### src/rtl/id_ex_pkg.sv
// Shared decode constants, ALU codes and control bundle for the ID/EX stage.
// Optional operand forwarding is enabled by defining FWD_EN.
package id_ex_pkg;

    localparam logic [5:0] OP_RTYPE  = 6'h00;
    localparam logic [5:0] OP_REGIMM = 6'h01;
    localparam logic [5:0] OP_BEQ    = 6'h04;
    localparam logic [5:0] OP_BNE    = 6'h05;
    localparam logic [5:0] OP_ADDI   = 6'h08;
    localparam logic [5:0] OP_SLTI   = 6'h0A;
    localparam logic [5:0] OP_ANDI   = 6'h0C;
    localparam logic [5:0] OP_ORI    = 6'h0D;
    localparam logic [5:0] OP_LW     = 6'h23;
    localparam logic [5:0] OP_SW     = 6'h2B;

    localparam logic [5:0] F_ADD = 6'h20;
    localparam logic [5:0] F_SUB = 6'h22;
    localparam logic [5:0] F_AND = 6'h24;
    localparam logic [5:0] F_OR  = 6'h25;
    localparam logic [5:0] F_NOR = 6'h27;
    localparam logic [5:0] F_SLT = 6'h2A;

    localparam logic [3:0] ALU_ADD  = 4'b0000;
    localparam logic [3:0] ALU_SUB  = 4'b0001;
    localparam logic [3:0] ALU_AND  = 4'b0010;
    localparam logic [3:0] ALU_NOR  = 4'b0011;
    localparam logic [3:0] ALU_OR   = 4'b0100;
    localparam logic [3:0] ALU_SLT  = 4'b0101;
    localparam logic [3:0] ALU_BEQ  = 4'b0110;
    localparam logic [3:0] ALU_BNE  = 4'b0111;
    localparam logic [3:0] ALU_BGEZ = 4'b1111;

    typedef enum logic [1:0] {
        IMM_REG,
        IMM_SEXT,
        IMM_ZEXT,
        IMM_ZERO
    } imm_sel_e;

    typedef enum logic [1:0] {
        DEST_NONE,
        DEST_RD,
        DEST_RT
    } dest_sel_e;

    typedef struct packed {
        logic reg_write;
        logic mem_read;
        logic mem_write;
        logic branch;
    } ctrl_t;

endpackage

### src/rtl/id_ex_stage_alu_ctrl_dec.sv
// Combinational decode of opcode/funct/rt into ALU code, operand
// selection, destination selection and downstream control.
module alu_ctrl_dec
    import id_ex_pkg::*;
#(
    parameter int RW = 5
) (
    input  logic [5:0]    opcode,
    input  logic [5:0]    funct,
    input  logic [RW-1:0] rt,
    output logic [3:0]    alu_ctrl,
    output imm_sel_e      imm_sel,
    output logic          swap,
    output dest_sel_e     dest_sel,
    output ctrl_t         ctrl,
    output logic          illegal
);

    logic is_bgez;

    assign is_bgez = (opcode == OP_REGIMM) && (rt == RW'(1));

    always_comb begin
        alu_ctrl = ALU_ADD;
        imm_sel  = IMM_REG;
        swap     = 1'b0;
        dest_sel = DEST_NONE;
        ctrl     = '0;
        illegal  = 1'b0;
        unique case (1'b1)
            opcode == OP_RTYPE: begin
                dest_sel       = DEST_RD;
                ctrl.reg_write = 1'b1;
                case (funct)
                    F_ADD:   alu_ctrl = ALU_ADD;
                    F_SUB:   alu_ctrl = ALU_SUB;
                    F_AND:   alu_ctrl = ALU_AND;
                    F_NOR:   alu_ctrl = ALU_NOR;
                    F_OR:    alu_ctrl = ALU_OR;
                    F_SLT: begin
                        alu_ctrl = ALU_SLT;
                        swap     = 1'b1;
                    end
                    default: illegal = 1'b1;
                endcase
            end
            opcode == OP_ADDI: begin
                imm_sel        = IMM_SEXT;
                dest_sel       = DEST_RT;
                ctrl.reg_write = 1'b1;
            end
            opcode == OP_ANDI: begin
                alu_ctrl       = ALU_AND;
                imm_sel        = IMM_ZEXT;
                dest_sel       = DEST_RT;
                ctrl.reg_write = 1'b1;
            end
            opcode == OP_ORI: begin
                alu_ctrl       = ALU_OR;
                imm_sel        = IMM_ZEXT;
                dest_sel       = DEST_RT;
                ctrl.reg_write = 1'b1;
            end
            opcode == OP_SLTI: begin
                alu_ctrl       = ALU_SLT;
                imm_sel        = IMM_SEXT;
                swap           = 1'b1;
                dest_sel       = DEST_RT;
                ctrl.reg_write = 1'b1;
            end
            opcode == OP_LW: begin
                imm_sel        = IMM_SEXT;
                dest_sel       = DEST_RT;
                ctrl.reg_write = 1'b1;
                ctrl.mem_read  = 1'b1;
            end
            opcode == OP_SW: begin
                imm_sel        = IMM_SEXT;
                ctrl.mem_write = 1'b1;
            end
            opcode == OP_BEQ: begin
                alu_ctrl    = ALU_BEQ;
                ctrl.branch = 1'b1;
            end
            opcode == OP_BNE: begin
                alu_ctrl    = ALU_BNE;
                ctrl.branch = 1'b1;
            end
            is_bgez: begin
                alu_ctrl    = ALU_BGEZ;
                imm_sel     = IMM_ZERO;
                ctrl.branch = 1'b1;
            end
            default: illegal = 1'b1;
        endcase
    end

endmodule

### src/rtl/id_ex_stage.sv
// ID/EX register stage feeding the ALU; flush beats stall beats load.
// Define FWD_EN to add MEM/WB operand forwarding ahead of the register bank.
module id_ex_stage
    import id_ex_pkg::*;
#(
    parameter int DW = 32,
    parameter int RW = 5
) (
    input  logic          clk,
    input  logic          rst_n,
    input  logic          stall,
    input  logic          flush,
    input  logic          id_valid,
    input  logic [5:0]    id_opcode,
    input  logic [5:0]    id_funct,
    input  logic [RW-1:0] id_rs,
    input  logic [RW-1:0] id_rt,
    input  logic [RW-1:0] id_rd,
    input  logic [DW-1:0] id_rs_data,
    input  logic [DW-1:0] id_rt_data,
    input  logic [15:0]   id_imm,
`ifdef FWD_EN
    input  logic          fwd_mem_we,
    input  logic [RW-1:0] fwd_mem_rd,
    input  logic [DW-1:0] fwd_mem_data,
    input  logic          fwd_wb_we,
    input  logic [RW-1:0] fwd_wb_rd,
    input  logic [DW-1:0] fwd_wb_data,
`endif
    output logic          ex_valid,
    output logic [DW-1:0] entr1,
    output logic [DW-1:0] entr2,
    output logic [3:0]    alu_ctrl,
    output logic [DW-1:0] ex_store_data,
    output logic [RW-1:0] ex_dest,
    output logic          ex_reg_write,
    output logic          ex_mem_read,
    output logic          ex_mem_write,
    output logic          ex_branch,
    output logic          ex_illegal
);

    logic [3:0] dec_alu;
    imm_sel_e   dec_imm;
    logic       dec_swap;
    dest_sel_e  dec_dest;
    ctrl_t      dec_ctrl;
    logic       dec_illegal;

    alu_ctrl_dec #(.RW(RW)) u_dec (
        .opcode   (id_opcode),
        .funct    (id_funct),
        .rt       (id_rt),
        .alu_ctrl (dec_alu),
        .imm_sel  (dec_imm),
        .swap     (dec_swap),
        .dest_sel (dec_dest),
        .ctrl     (dec_ctrl),
        .illegal  (dec_illegal)
    );

    logic [DW-1:0] rs_val;
    logic [DW-1:0] rt_val;

`ifdef FWD_EN
    always_comb begin
        rs_val = id_rs_data;
        if (fwd_mem_we && fwd_mem_rd == id_rs && fwd_mem_rd != '0)
            rs_val = fwd_mem_data;
        else if (fwd_wb_we && fwd_wb_rd == id_rs && fwd_wb_rd != '0)
            rs_val = fwd_wb_data;
    end

    always_comb begin
        rt_val = id_rt_data;
        if (fwd_mem_we && fwd_mem_rd == id_rt && fwd_mem_rd != '0)
            rt_val = fwd_mem_data;
        else if (fwd_wb_we && fwd_wb_rd == id_rt && fwd_wb_rd != '0)
            rt_val = fwd_wb_data;
    end
`else
    logic unused_rs;
    assign unused_rs = ^id_rs;
    assign rs_val    = id_rs_data;
    assign rt_val    = id_rt_data;
`endif

    logic          valid_d, valid_q;
    logic [DW-1:0] entr1_d, entr1_q;
    logic [DW-1:0] entr2_d, entr2_q;
    logic [3:0]    alu_d, alu_q;
    logic [DW-1:0] store_d, store_q;
    logic [RW-1:0] dest_d, dest_q;
    ctrl_t         ctrl_d, ctrl_q;
    logic          illegal_d, illegal_q;

    logic [DW-1:0] opb;
    logic [RW-1:0] dest_idx;

    always_comb begin
        opb = rt_val;
        unique case (dec_imm)
            IMM_SEXT: opb = {{(DW-16){id_imm[15]}}, id_imm};
            IMM_ZEXT: opb = {{(DW-16){1'b0}}, id_imm};
            IMM_ZERO: opb = '0;
            default:  opb = rt_val;
        endcase
        dest_idx = '0;
        unique case (dec_dest)
            DEST_RD: dest_idx = id_rd;
            DEST_RT: dest_idx = id_rt;
            default: dest_idx = '0;
        endcase
    end

    always_comb begin
        valid_d   = 1'b0;
        entr1_d   = '0;
        entr2_d   = '0;
        alu_d     = '0;
        store_d   = '0;
        dest_d    = '0;
        ctrl_d    = '0;
        illegal_d = 1'b0;
        if (flush) begin
            valid_d = 1'b0;
        end else if (stall) begin
            valid_d   = valid_q;
            entr1_d   = entr1_q;
            entr2_d   = entr2_q;
            alu_d     = alu_q;
            store_d   = store_q;
            dest_d    = dest_q;
            ctrl_d    = ctrl_q;
            illegal_d = illegal_q;
        end else if (id_valid && dec_illegal) begin
            // trap marker travels down the pipe with no side effects
            valid_d   = 1'b1;
            illegal_d = 1'b1;
        end else if (id_valid) begin
            valid_d   = 1'b1;
            // ALU evaluates entr1 > entr2, so slt operands are swapped
            entr1_d   = dec_swap ? opb : rs_val;
            entr2_d   = dec_swap ? rs_val : opb;
            alu_d     = dec_alu;
            store_d   = rt_val;
            dest_d    = dest_idx;
            ctrl_d    = dec_ctrl;
            ctrl_d.reg_write = dec_ctrl.reg_write && (dest_idx != '0);
        end
    end

    always_ff @(posedge clk or negedge rst_n) begin
        if (!rst_n) begin
            valid_q   <= 1'b0;
            entr1_q   <= '0;
            entr2_q   <= '0;
            alu_q     <= '0;
            store_q   <= '0;
            dest_q    <= '0;
            ctrl_q    <= '0;
            illegal_q <= 1'b0;
        end else begin
            valid_q   <= valid_d;
            entr1_q   <= entr1_d;
            entr2_q   <= entr2_d;
            alu_q     <= alu_d;
            store_q   <= store_d;
            dest_q    <= dest_d;
            ctrl_q    <= ctrl_d;
            illegal_q <= illegal_d;
        end
    end

    assign ex_valid      = valid_q;
    assign entr1         = entr1_q;
    assign entr2         = entr2_q;
    assign alu_ctrl      = alu_q;
    assign ex_store_data = store_q;
    assign ex_dest       = dest_q;
    assign ex_reg_write  = ctrl_q.reg_write;
    assign ex_mem_read   = ctrl_q.mem_read;
    assign ex_mem_write  = ctrl_q.mem_write;
    assign ex_branch     = ctrl_q.branch;
    assign ex_illegal    = illegal_q;

endmodule

### config.mk
export PLATFORM = ihp-sg13g2
export DESIGN_NAME = id_ex_stage
export DESIGN_NICKNAME = d
export VERILOG_FILES = /design/src/rtl/id_ex_pkg.sv /design/src/rtl/id_ex_stage_alu_ctrl_dec.sv /design/src/rtl/id_ex_stage.sv
export SDC_FILE = /design/constraint.sdc
export NUM_CORES = 1
export LEC_CHECK = 0
export ABC_AREA = 1
export BUFFER_PORTS_ARGS = -buffer_cell sg13g2_buf_2
export CORE_ASPECT_RATIO = 0.8
export CORE_MARGIN = 35
export CORE_UTILIZATION = 50
export CTS_CLUSTER_DIAMETER = 60
export DETAILED_ROUTE_END_ITERATION = 16
export PLACE_DENSITY = 0.84
export SLEW_MARGIN = 20
export SYNTH_ARGS = -nofsm -noshare
export SYNTH_HDL_FRONTEND = slang
export SYNTH_SLANG_ARGS = --single-unit
### constraint.sdc
create_clock -name clk -period 1.64 [get_ports clk]
set_input_delay 0.328 -clock clk [delete_from_list [all_inputs] [get_ports clk]]
set_output_delay 0.328 -clock clk [all_outputs]
set_load 0.01 [all_outputs]
==> summary.txt, run 1 <==
Sw frac -> 16.44%
Layout cell share with drive strength beyond 1 -> 26.78%
Crit path required time -> 1.81 ns
Synth warn -> 1
Hold WC Path Type -> in2reg
Min-delay src -> id_rt_data[18]
Status -> finished, violations left
Synth-to-layout area growth -> 26.77%
Die Height -> 204.4 um
Psw -> 1.053 mW
Sequential share of the synthesized area -> 48.16%
Final HPWL DP -> 27570 um
RSZ-0062 raised after global routing -> no
Period utilization -> 91.80%
Total CTS buffers -> 17
Failing checks -> max-fanout violations
First-pass DRT Iterations -> 5
PortBufs -> 217
Wire per inst -> 29.98 um
Max incr delay on CP -> 0.15 ns
Initial antenna violation count -> 0
Clock share of power -> 34.8%
Total Routing Usage GR -> 8.766%
Relative slew slack -> 86.83%
Combinational share of power -> 7.0%
Die Area -> 48650 um^2
CTS H-tree lvls -> 4
DIE WIDTH -> 238.0 um
Reg-to-reg setup timing slack -> 1.17 ns
CTS tree -> done
Hold path cells -> 3
Drt drc -> 0
Part of the power in registers -> 58.1%
DP Cell Count -> 1080
Root Driver -> buf_8
Clk_skew -> 0 ns
Cell with the largest stage delay on the worst path -> buf_2
Hold Vio Cnt, Final -> 0
ANT cells -> 0
WHS Endpoint -> ex_store_data[18]
Initial Util -> 52.44%
Number of global-route vias before repair -> 6590
Nets -> 1211
CP Data Arrival Time -> 1.68 ns
Gpl congestion -> 0.5835
Critical-path cell list -> buf_2 -> inv_1 -> nor3_2 -> nand3_1 -> nor2_1 -> nand2_1 -> nand2_2 -> buf_4 -> buf_4 -> buf_1 -> buf_2 -> a21oi_1 -> nand3_1 -> nand2_1
Setup WS pre-CTS -> -0.1827 ns
Synth area leaders -> dfrbpq_1, nand2_1, nand3_1
Crit-path max FO -> 8
Cell taking the most area after synthesis -> dfrbpq_1
IO Count -> 223
Slew Limit Fails -> 0
#FFs+latches synth -> 111
Max-fanout violation count -> 1
Num rows -> 34
Yosys cell types -> 23
TAP cells -> 0
Vias -> 6402
Post-CTS setup buffers -> 0
Internal -> 5.353 mW
Endpoints failing setup -> 0
Synth Flop Type -> dfrbpq_1
Largest net degree at the start of global routing -> 17
Syn Nets -> 915
Gate count after technology mapping -> 803
Most frequent cells in the layout -> buf_2, nand2_1, nand3_1
CTS max path bufs -> 2
Synthesized area -> 11290 um^2
Total grt overflow -> 0
Worst r2r dst -> ex_store_data[27]
Skew-Pair Late Insertion Delay -> 0.30 ns
Worst-Margin Slew -> 0.3302 ns
# Max-Cap Violations -> 0
Leakage -> 542.4 nW
Final Instance Count excl. Fillers -> 1098
Clock transition at path regs -> 0.03 ns
R2r startpoint -> ex_store_data[27]
CTS Sinks -> 111
Syn Area/Cell -> 14.06 um^2
First-pass GRT wire length -> 47970 um
Setup WS post-layout -> 0.1345 ns
Maximum vdd drop -> 19.15 mV
Critical Path Start Type -> primary input
Initial DRC Count -> 369
PwrDens -> 447.6 nW/um^2
Hold_buf cts -> 0
DR vias/cell -> 5.831
Worst R2R Path Depth -> 2
Worst Setup End Kind -> register
Core area -> 21530 um^2
Synth top area share -> 48.16%
Total Wirelength -> 32910 um
Final worst path period need -> 1.505 ns
Critical path class -> in2reg
Routed Antenna Nets -> 0
Most common library cell in the layout ignoring fill and taps -> buf_2
Fmax -> 0.6642 GHz
==> cells in the mapped netlist (5+ instances only) <==
cell type  instances
a21oi_1           65
buf_1             29
buf_16             6
buf_2             16
buf_8              5
dfrbpq_1         111
inv_1             85
nand2_1          221
nand2_2            5
nand2b_1           6
nand3_1          165
nor2_1            14
nor2_2             7
nor2b_1            6
o21ai_1           46
==> worst max-delay path: cells and delay by family <==
kind	cells	cell delay, ns
buffers and inverters	6	0.59
and+or+nand+nor	7	0.67
AOI/OAI and AO/OA	1	0.09
==> repair_timing <==
item	CTS	global route
setup endpoints to repair	0	7
hold endpoints to repair	0	0
resized for setup	0	2
==> sequential cells by signal, summed over array words and instances, names as in the netlist <==
signal,cells
ex_reg_write,1
entr1,32
ex_dest,5
entr2,32
alu_ctrl,4
ex_branch,1
ex_mem_write,1
ex_valid,1
ex_store_data,32
ex_illegal,1
ex_mem_read,1
==> routing by layer <==
metal	wire, um	share of wire, %	up-vias	track usage [%]
Metal5	18	0.055	-	0
Metal4	995	3.0	5	0.1850
Metal3	15450	47	165	14.94
Metal2	16450	50	2958	20.53
Metal1	-	-	3274	-
==> kinds of logic after synthesis <==
kind of cell	share of synthesized area, %
and+or+nand+nor	31.24
buffers and inverters	11.22
DFF	48.16
AOI/OAI and AO/OA	9.385
==> power groups by stage <==
stage | Clock (mW) | Sequential [mW] | Combinational (mW)
CTS | 2.26 | 3.72 | 0.448
finish | 2.23 | 3.72 | 0.451
global placement | 0 | 3.76 | 0.432
floorplan | 0 | 3.77 | 0.199
detailed placement | 0 | 3.76 | 0.445
global route | 2.36 | 3.72 | 0.496
==> worst max path at each step <==
| stage | startpoint | endpoint | slack, ns | depth (start not counted) |
|---|---|---|---|---|
| floorplan | id_opcode[4] | entr1[28] | 0.31 | 14 |
| global placement | id_opcode[0] | entr1[11] | 0.005 | 12 |
| detailed placement | id_opcode[4] | entr1[29] | -0.18 | 13 |
| CTS | id_opcode[4] | entr2[28] | 0.12 | 13 |
| global route | id_funct[5] | entr2[28] | 0.05 | 14 |
| finish | id_funct[5] | entr2[28] | 0.13 | 14 |
==> layout make-up <==
class / instances / area (um^2)
repair buffers: 335 / 3039
flip-flops and latches: 111 / 5438
fillers: 1108 / 7216
inverters: 88 / 491.7
multi-input cells: 546 / 4590
clock buffers: 17 / 749.3
clock inverters: 1 / 5.443
==> per-stage QoR <==
stage          TNS (ns)  power, mW  area, um^2  util [%]  hold WS [ns]
2_1_floorplan         0      3.964       11290         -        0.2933
3_3_place_gp          0      4.188       13540     62.89        0.2781
3_5_place_dp     -1.513      4.202       13550     62.95        0.2819
4_1_cts               0      6.429       14310     66.46        0.1783
5_1_grt               0      6.576       14310     66.48        0.1866
6_report              0      6.407       14310     66.48        0.2013
(Power assumes the default switching activity.)
==> inputs of run 2 (changes only) <==
--- a/config.mk
+++ b/config.mk
@@ -5,14 +5,13 @@
 export SDC_FILE = /design/constraint.sdc
 export NUM_CORES = 1
 export LEC_CHECK = 0
-export ABC_AREA = 1
 export BUFFER_PORTS_ARGS = -buffer_cell sg13g2_buf_2
 export CORE_ASPECT_RATIO = 0.8
 export CORE_MARGIN = 35
 export CORE_UTILIZATION = 50
 export CTS_CLUSTER_DIAMETER = 60
 export DETAILED_ROUTE_END_ITERATION = 16
-export PLACE_DENSITY = 0.84
+export PLACE_DENSITY = 0.83
 export SLEW_MARGIN = 20
 export SYNTH_ARGS = -nofsm -noshare
 export SYNTH_HDL_FRONTEND = slang
==> run 2 against run 1 <==
Net effect:
- the run still ends with max-fanout violations unresolved
- power grew 0.47%
- setup slack gained 0.079 ns
- first-iteration DRC count grew 28%
- clock skew is the same
- critical path type unchanged
- critical endpoint is now entr2[30]
==> summary.txt, run 2 <==
Core Util, Final -> 66.44% (about the same)
First-pass DRT Iterations -> 4 (-1)
Total Wirelength -> 36410 um (+11%)
Crit path top cell by count -> buf_1
Filler Cells Inserted -> 1165 (+5.1%)
Cell with the largest stage delay on the worst path -> nand4_1
CTS tree -> done
# Max-Cap Violations -> 0 (unchanged)
Largest net degree at the start of global routing -> 17 (unchanged)
CTS max path bufs -> 2 (unchanged)
Max-fanout violation count -> 1 (unchanged)
Syn Area/Cell -> 15.45 um^2 (+9.8%)
Slew Limit Fails -> 0 (unchanged)
Critical-path cell list -> buf_2 -> buf_1 -> nor3_2 -> buf_1 -> nand4_1 -> buf_1 -> buf_1 -> nand4_1 -> a22oi_1 -> a21o_1
Tot Pwr -> 6.437 mW (+0.47%)
Num rows -> 35 (+2.9%)
Critical path class -> in2reg
Maximum vdd drop -> 16.63 mV (-13%)
Root Driver -> buf_8
Critical Path Start Type -> primary input
Nets -> 1196 (-1.2%)
PwrDens -> 425.0 nW/um^2 (-5.1%)
CP delay by family, top -> buffers and inverters
WP buf/inv -> 5 (-1)
Synth Flop Type -> dfrbpq_1
Failing checks -> max-fanout violations
Total grt overflow -> 0 (unchanged)
Vias -> 6942 (+8.4%)
DP Cell Count -> 1065 (-1.4%)
CP Data Arrival Time -> 1.60 ns (-0.08 ns)
Initial Util -> 52.30% (-0.14 points)
Most common library cell in the layout ignoring fill and taps -> buf_2
Synthesized area -> 11920 um^2 (+5.6%)
Worst-Margin Slew -> 0.3633 ns (+0.03314 ns)
Final worst path period need -> 1.426 ns (-0.07908 ns)
RSZ-0062 raised after global routing -> no
Hold_buf cts -> 0 (unchanged)
First-pass GRT wire length -> 52140 um (+8.7%)
Compound-cell area share of the yosys netlist -> 17.23% (+7.8 points)
Min Hold Slack -> 0.2128 ns (+0.01147 ns)
Crit path required time -> 1.82 ns (about the same)
Worst Setup End Kind -> register
Synth area leaders -> dfrbpq_1, a221oi_1, nand2_1
Number of global-route vias before repair -> 6976 (+5.9%)
Worst R2R Path Depth -> 4 (+2)
WHS Endpoint -> ex_store_data[16]
Routed Antenna Nets -> 0 (unchanged)
Cell taking the most area after synthesis -> dfrbpq_1
Final HPWL DP -> 30350 um (+10%)
Status -> finished, violations left
Reg-to-reg setup timing slack -> 0.95 ns (-0.22 ns)
Synth top area share -> 45.61% (-2.6 points)
Min-delay src -> id_rt_data[16]
Synth warn -> 1 (unchanged)
Crit-path max FO -> 6 (-2)
DR vias/cell -> 6.410 (+9.9%)
Sequential share of the synthesized area -> 45.61% (-2.6 points)
Worst r2r dst -> entr2[11]
Gate count after technology mapping -> 772 (-3.9%)
Synth-to-layout area growth -> 27.02%
Endpoints failing setup -> 0 (unchanged)
Dpl cell area -> 14390 um^2 (+6.2%)
Skew-Pair Late Insertion Delay -> 0.29 ns (about the same)
Clock transition at path regs -> 0.03 ns (about the same)
Mux share of post-synthesis cell area -> 0.3043% (+0.30 points)
Simple-Gate Fraction of Synth Area -> 26.46% (-4.8 points)
Total Routing Usage GR -> 9.207% (+0.44 points)
Most numerous cell in the Yosys netlist -> dfrbpq_1
Yosys cell types -> 32 (+39%)
Hold path cells -> 3 (unchanged)
IO Count -> 223 (unchanged)
Leakage -> 576.4 nW (+6.3%)
#FFs+latches synth -> 111 (unchanged)
Drt drc -> 0 (unchanged)
PortBufs -> 217 (unchanged)
Hold WC Path Type -> in2reg
Total CTS buffers -> 17 (unchanged)
Wire per inst -> 33.62 um (+12%)
Post-synthesis xor/xnor area fraction -> 0.1217% (+0.12 points)
CTS H-tree lvls -> 4 (unchanged)
Design Area, Final -> 15150 um^2 (+5.8%)
Period utilization -> 86.97% (-4.8 points)
Syn Nets -> 884 (-3.4%)
TAP cells -> 0 (unchanged)
Core area -> 22800 um^2 (+5.9%)
Gpl congestion -> 0.5747 (-1.5%)
Post-CTS setup buffers -> 0 (unchanged)
Die Area -> 50500 um^2 (+3.8%)
Most frequent cells in the layout -> buf_2, dfrbpq_1, nand2_1
CTS Sinks -> 111 (unchanged)
Relative slew slack -> 85.51% (-1.3 points)
Final Instance Count excl. Fillers -> 1083 (-1.4%)
R2r startpoint -> entr2[11]
Hold Vio Cnt, Final -> 0 (unchanged)
Largest family of logic cells by synthesized area -> simple AND/OR/NAND/NOR gates
Initial DRC Count -> 472 (+28%)
Fmax -> 0.7011 GHz (+5.5%)
Layout cell share with drive strength beyond 1 -> 27.15% (+0.37 points)
Initial antenna violation count -> 0 (unchanged)
Top post-synthesis cells by count -> dfrbpq_1, nand2_1, inv_1, nor3_1, a221oi_1
Die Height -> 208.1 um (+1.8%)
DIE WIDTH -> 242.7 um (+2.0%)
ANT cells -> 0 (unchanged)
Post_cts resized -> 0 (unchanged)
Clk_skew -> 0 ns (unchanged)
Max incr delay on CP -> 0.25 ns (+0.10 ns)
[run 2: cell types whose count changed after synthesis, moves of 8 or more]
cell / delta
and4_1: +16
nor2_1: -8
buf_4: +13
nor3_1: +64
nand3_1: -117
a221oi_1: +51
nand4_1: +17
and2_1: +36
a21oi_1: -31
nand2_1: -123
or4_1: +17
a22oi_1: +24
a21o_1: +18
inv_1: -17
[run 2: worst max path at each step]
stage                      start  cells after the start         to  slack (ns)
detailed placement  id_opcode[4]                      8  entr1[19]       -0.06
CTS                 id_opcode[4]                      8  entr1[19]        0.26
global placement    id_opcode[4]                     10  entr2[30]       -0.03
floorplan           id_opcode[0]                      9  entr2[22]        0.22
global route        id_opcode[4]                     10  entr2[30]        0.16
finish              id_opcode[4]                     10  entr2[30]        0.21
[run 2: layout make-up]
class	instances	area, um^2	area share, %
inverters	68	370.1	2.444
multi-input cells	520	5262	34.74
flip-flops and latches	111	5438	35.90
clock buffers	17	749.3	4.947
clock inverters	1	5.443	0.03594
repair buffers	366	3322	21.93
[run 2: worst min-delay path: cells and delay by family]
family | cells | cell delay, ns
buffers and inverters | 2 | 0.09
AOI/OAI and AO/OA | 1 | 0.05
[run 2: logic make-up (layout without fill, tap and decap cells)]
group	Yosys count	count (layout)
multiplexers	2	2
AO/OA/AOI/OAI	181	181
flip-flops	111	111
buffers and inverters	141	452
AND/OR/NAND/NOR	336	336
XOR/XNOR	1	1
[run 2: where the power goes]
| part | internal [mW] | switching, mW |
|---|---|---|
| registers | 3.70 | 0.0107 |
| logic | 0.203 | 0.286 |
| clock network | 1.46 | 0.780 |
[run 2: stage by stage]
stage | worst slack (ns) | setup TNS [ns]
6_report | 0.2136 | 0
5_1_grt | 0.1594 | 0
4_1_cts | 0.2550 | 0
3_5_place_dp | -0.06012 | -0.6381
3_3_place_gp | -0.03014 | -0.1010
2_1_floorplan | 0.2161 | 0
[run 2: routing by layer]
layer	share of wire, %	wire [um]	track usage, %	up-vias
Metal3	48	17360	15.65	227
Metal4	3.0	1100	0	0
Metal2	49	17950	21.82	3227
Metal1	-	-	-	3488
Metal5	0	0	0	-
==> inputs of run 3 (changes only) <==
--- a/config.mk
+++ b/config.mk
@@ -7,11 +7,11 @@
 export LEC_CHECK = 0
 export BUFFER_PORTS_ARGS = -buffer_cell sg13g2_buf_2
 export CORE_ASPECT_RATIO = 0.8
-export CORE_MARGIN = 35
-export CORE_UTILIZATION = 50
+export CORE_MARGIN = 25
+export CORE_UTILIZATION = 45
 export CTS_CLUSTER_DIAMETER = 60
 export DETAILED_ROUTE_END_ITERATION = 16
-export PLACE_DENSITY = 0.83
+export PLACE_DENSITY = 0.76
 export SLEW_MARGIN = 20
 export SYNTH_ARGS = -nofsm -noshare
 export SYNTH_HDL_FRONTEND = slang
==> run 3 against run 2 <==
Net effect:
- the run still ends with max-fanout violations unresolved
- via count decreased by 1.5%
- final area is 0.32% higher
- setup slack worse by 0.069 ns
- first-iteration DRC count fell by 11%
- clock skew did not move
- count of clock-buffer cells in the layout did not move
- critical path depth unchanged
- non-clock buffer count grew 3
- clock power about the same
- critical endpoint is now entr1[17]
- highest routed layer is now Metal5
==> summary.txt, run 3 (synthesized netlist as in run 2, its figures left out) <==
Hold_buf cts -> 0 (unchanged)
CTS max path bufs -> 2 (unchanged)
Worst r2r dst -> entr2[1]
PortBufs -> 217 (unchanged)
Combinational share of power -> 7.5% (about the same)
DR vias/cell -> 6.294 (-1.8%)
R2r startpoint -> entr2[1]
CP Data Arrival Time -> 1.65 ns (+0.05 ns)
Period utilization -> 91.18% (+4.2 points)
Core area -> 26060 um^2 (+14%)
CTS Sinks -> 111 (unchanged)
# Max-Cap Violations -> 0 (unchanged)
Synth-to-layout area growth -> 27.43%
Total Wirelength -> 33680 um (-7.5%)
Total Routing Usage GR -> 9.704% (+0.50 points)
Grt Metal2 use -> 22.32% (+0.51 points)
WHS Endpoint -> ex_store_data[7]
Root Driver -> buf_8
Worst Setup End Kind -> register
DIE WIDTH -> 232.0 um (-4.4%)
PwrDens -> 423.8 nW/um^2 (-0.28%)
Vias -> 6835 (-1.5%)
RSZ-0062 raised after global routing -> no
Relative slew slack -> 88.10% (+2.6 points)
Critical path class -> in2reg
Post_cts resized -> 0 (unchanged)
Largest net degree at the start of global routing -> 17 (unchanged)
Setup WS post-layout -> 0.1447 ns (-0.06895 ns)
Layout cell share with drive strength beyond 1 -> 26.70% (-0.44 points)
Drt drc -> 0 (unchanged)
CTS tree -> done
Wire per inst -> 31.01 um (-7.8%)
Hold WC Path Type -> in2reg
Min-delay src -> id_rt_data[7]
Critical Path Start Type -> primary input
Reg-to-reg setup timing slack -> 0.99 ns (+0.04 ns)
Final HPWL DP -> 27760 um (-8.6%)
Worst R2R Path Depth -> 4 (unchanged)
Most frequent cells in the layout -> buf_2, dfrbpq_1, buf_1
Post-CTS setup buffers -> 0 (unchanged)
Initial Util -> 45.75% (-6.6 points)
Crit-path max FO -> 8 (+2)
Final worst path period need -> 1.495 ns (+0.06895 ns)
CTS H-tree lvls -> 4 (unchanged)
Metal4 Resource Use GR -> 0.07623% (+0.076 points)
GR Layer Usage Metal3 -> 16.94% (+1.3 points)
TAP cells -> 0 (unchanged)
Most Crowded Layer GR -> Metal2
Leakage -> 771.0 nW (+34%)
Routed Antenna Nets -> 0 (unchanged)
Initial antenna violation count -> 0 (unchanged)
Max-fanout violation count -> 1 (unchanged)
Slew Limit Fails -> 0 (unchanged)
Num rows -> 38 (+8.6%)
Maximum vdd drop -> 6.055 mV (-64%)
First-pass GRT wire length -> 50900 um (-2.4%)
Most common library cell in the layout ignoring fill and taps -> buf_2
Endpoints failing setup -> 0 (unchanged)
Failing checks -> max-fanout violations
Hold path cells -> 3 (unchanged)
Tot Pwr -> 6.440 mW (about the same)
Die Area -> 45380 um^2 (-10%)
Internal -> 5.360 mW (about the same)
Clock transition at path regs -> 0.03 ns (about the same)
Total grt overflow -> 0 (unchanged)
Fmax -> 0.6688 GHz (-4.6%)
Number of global-route vias before repair -> 7154 (+2.6%)
Status -> finished, violations left
First-pass DRT Iterations -> 4 (unchanged)
Setup WS pre-CTS -> -0.1325 ns (-0.07236 ns)
Crit path required time -> 1.79 ns (-0.03 ns)
Nets -> 1199 (+0.25%)
ANT cells -> 0 (unchanged)
Dpl cell area -> 14440 um^2 (+0.34%)
Die Height -> 195.6 um (-6.0%)
Total CTS buffers -> 17 (unchanged)
Psw -> 1.079 mW (+0.23%)
Hold Vio Cnt, Final -> 0 (unchanged)
Sw frac -> 16.76% (+0.031 points)
Skew-Pair Late Insertion Delay -> 0.30 ns (about the same)
Clock share of power -> 34.9% (about the same)
Part of the power in registers -> 57.5% (about the same)
Gpl congestion -> 0.5668 (-1.4%)
Clk_skew -> 0 ns (unchanged)
Design Area, Final -> 15200 um^2 (+0.32%)
IO Count -> 223 (unchanged)
Worst-Margin Slew -> 0.2984 ns (-0.06492 ns)
Initial DRC Count -> 421 (-11%)
run 3: how the worst max path moves through the flow:
| stage | startpoint | end | cells past startpoint |
|---|---|---|---|
| floorplan | id_opcode[0] | entr2[22] | 9 |
| global placement | id_opcode[4] | entr1[13] | 8 |
| detailed placement | id_opcode[4] | entr1[16] | 10 |
| CTS | id_opcode[4] | entr1[17] | 10 |
| global route | id_opcode[4] | entr1[17] | 10 |
| finish | id_opcode[4] | entr1[17] | 10 |
run 3: stage by stage:
step	TNS, ns	std cells	hold WS [ns]	utilization [%]
floorplan	0	772	0.2853	-
global route	0	1086	0.1762	58.31
CTS	0	1086	0.1821	58.31
global placement	-0.2138	1067	0.2721	55.38
finish	0	1086	0.2030	58.31
detailed placement	-1.939	1068	0.2751	55.41
run 3: area by class of cell:
class	instances	area, um^2
clock buffer	17	749.3
clock inverter	1	5.443
fill	1453	10870
inverter	68	370.1
multi-input combinational	520	5262
sequential	111	5438
timing repair buffer	369	3371
run 3: critical path: stages:
cell and delay [ns]:
buf_2 0.09, or4_1 0.30, nor4_2 0.17, a21o_1 0.19, buf_8 0.11, buf_8 0.07, buf_1 0.15, buf_1 0.11
nor3_1 0.04, a221oi_1 0.09
run 3: per-layer routing:
metal | wire length (um) | up-vias | share of wire, %
Metal5 | 12 | - | 0.036
Metal4 | 712 | 3 | 2.1
Metal3 | 16130 | 146 | 48
Metal2 | 16820 | 3196 | 50
Metal1 | - | 3490 | -
run 3: power by group through the flow:
stage | clock network (mW) | logic, mW | registers [mW]
finish | 2.25 | 0.484 | 3.71
floorplan | 0 | 0.217 | 3.75
global placement | 0 | 0.469 | 3.74
CTS | 2.28 | 0.482 | 3.70
global route | 2.38 | 0.535 | 3.70
detailed placement | 0 | 0.479 | 3.74
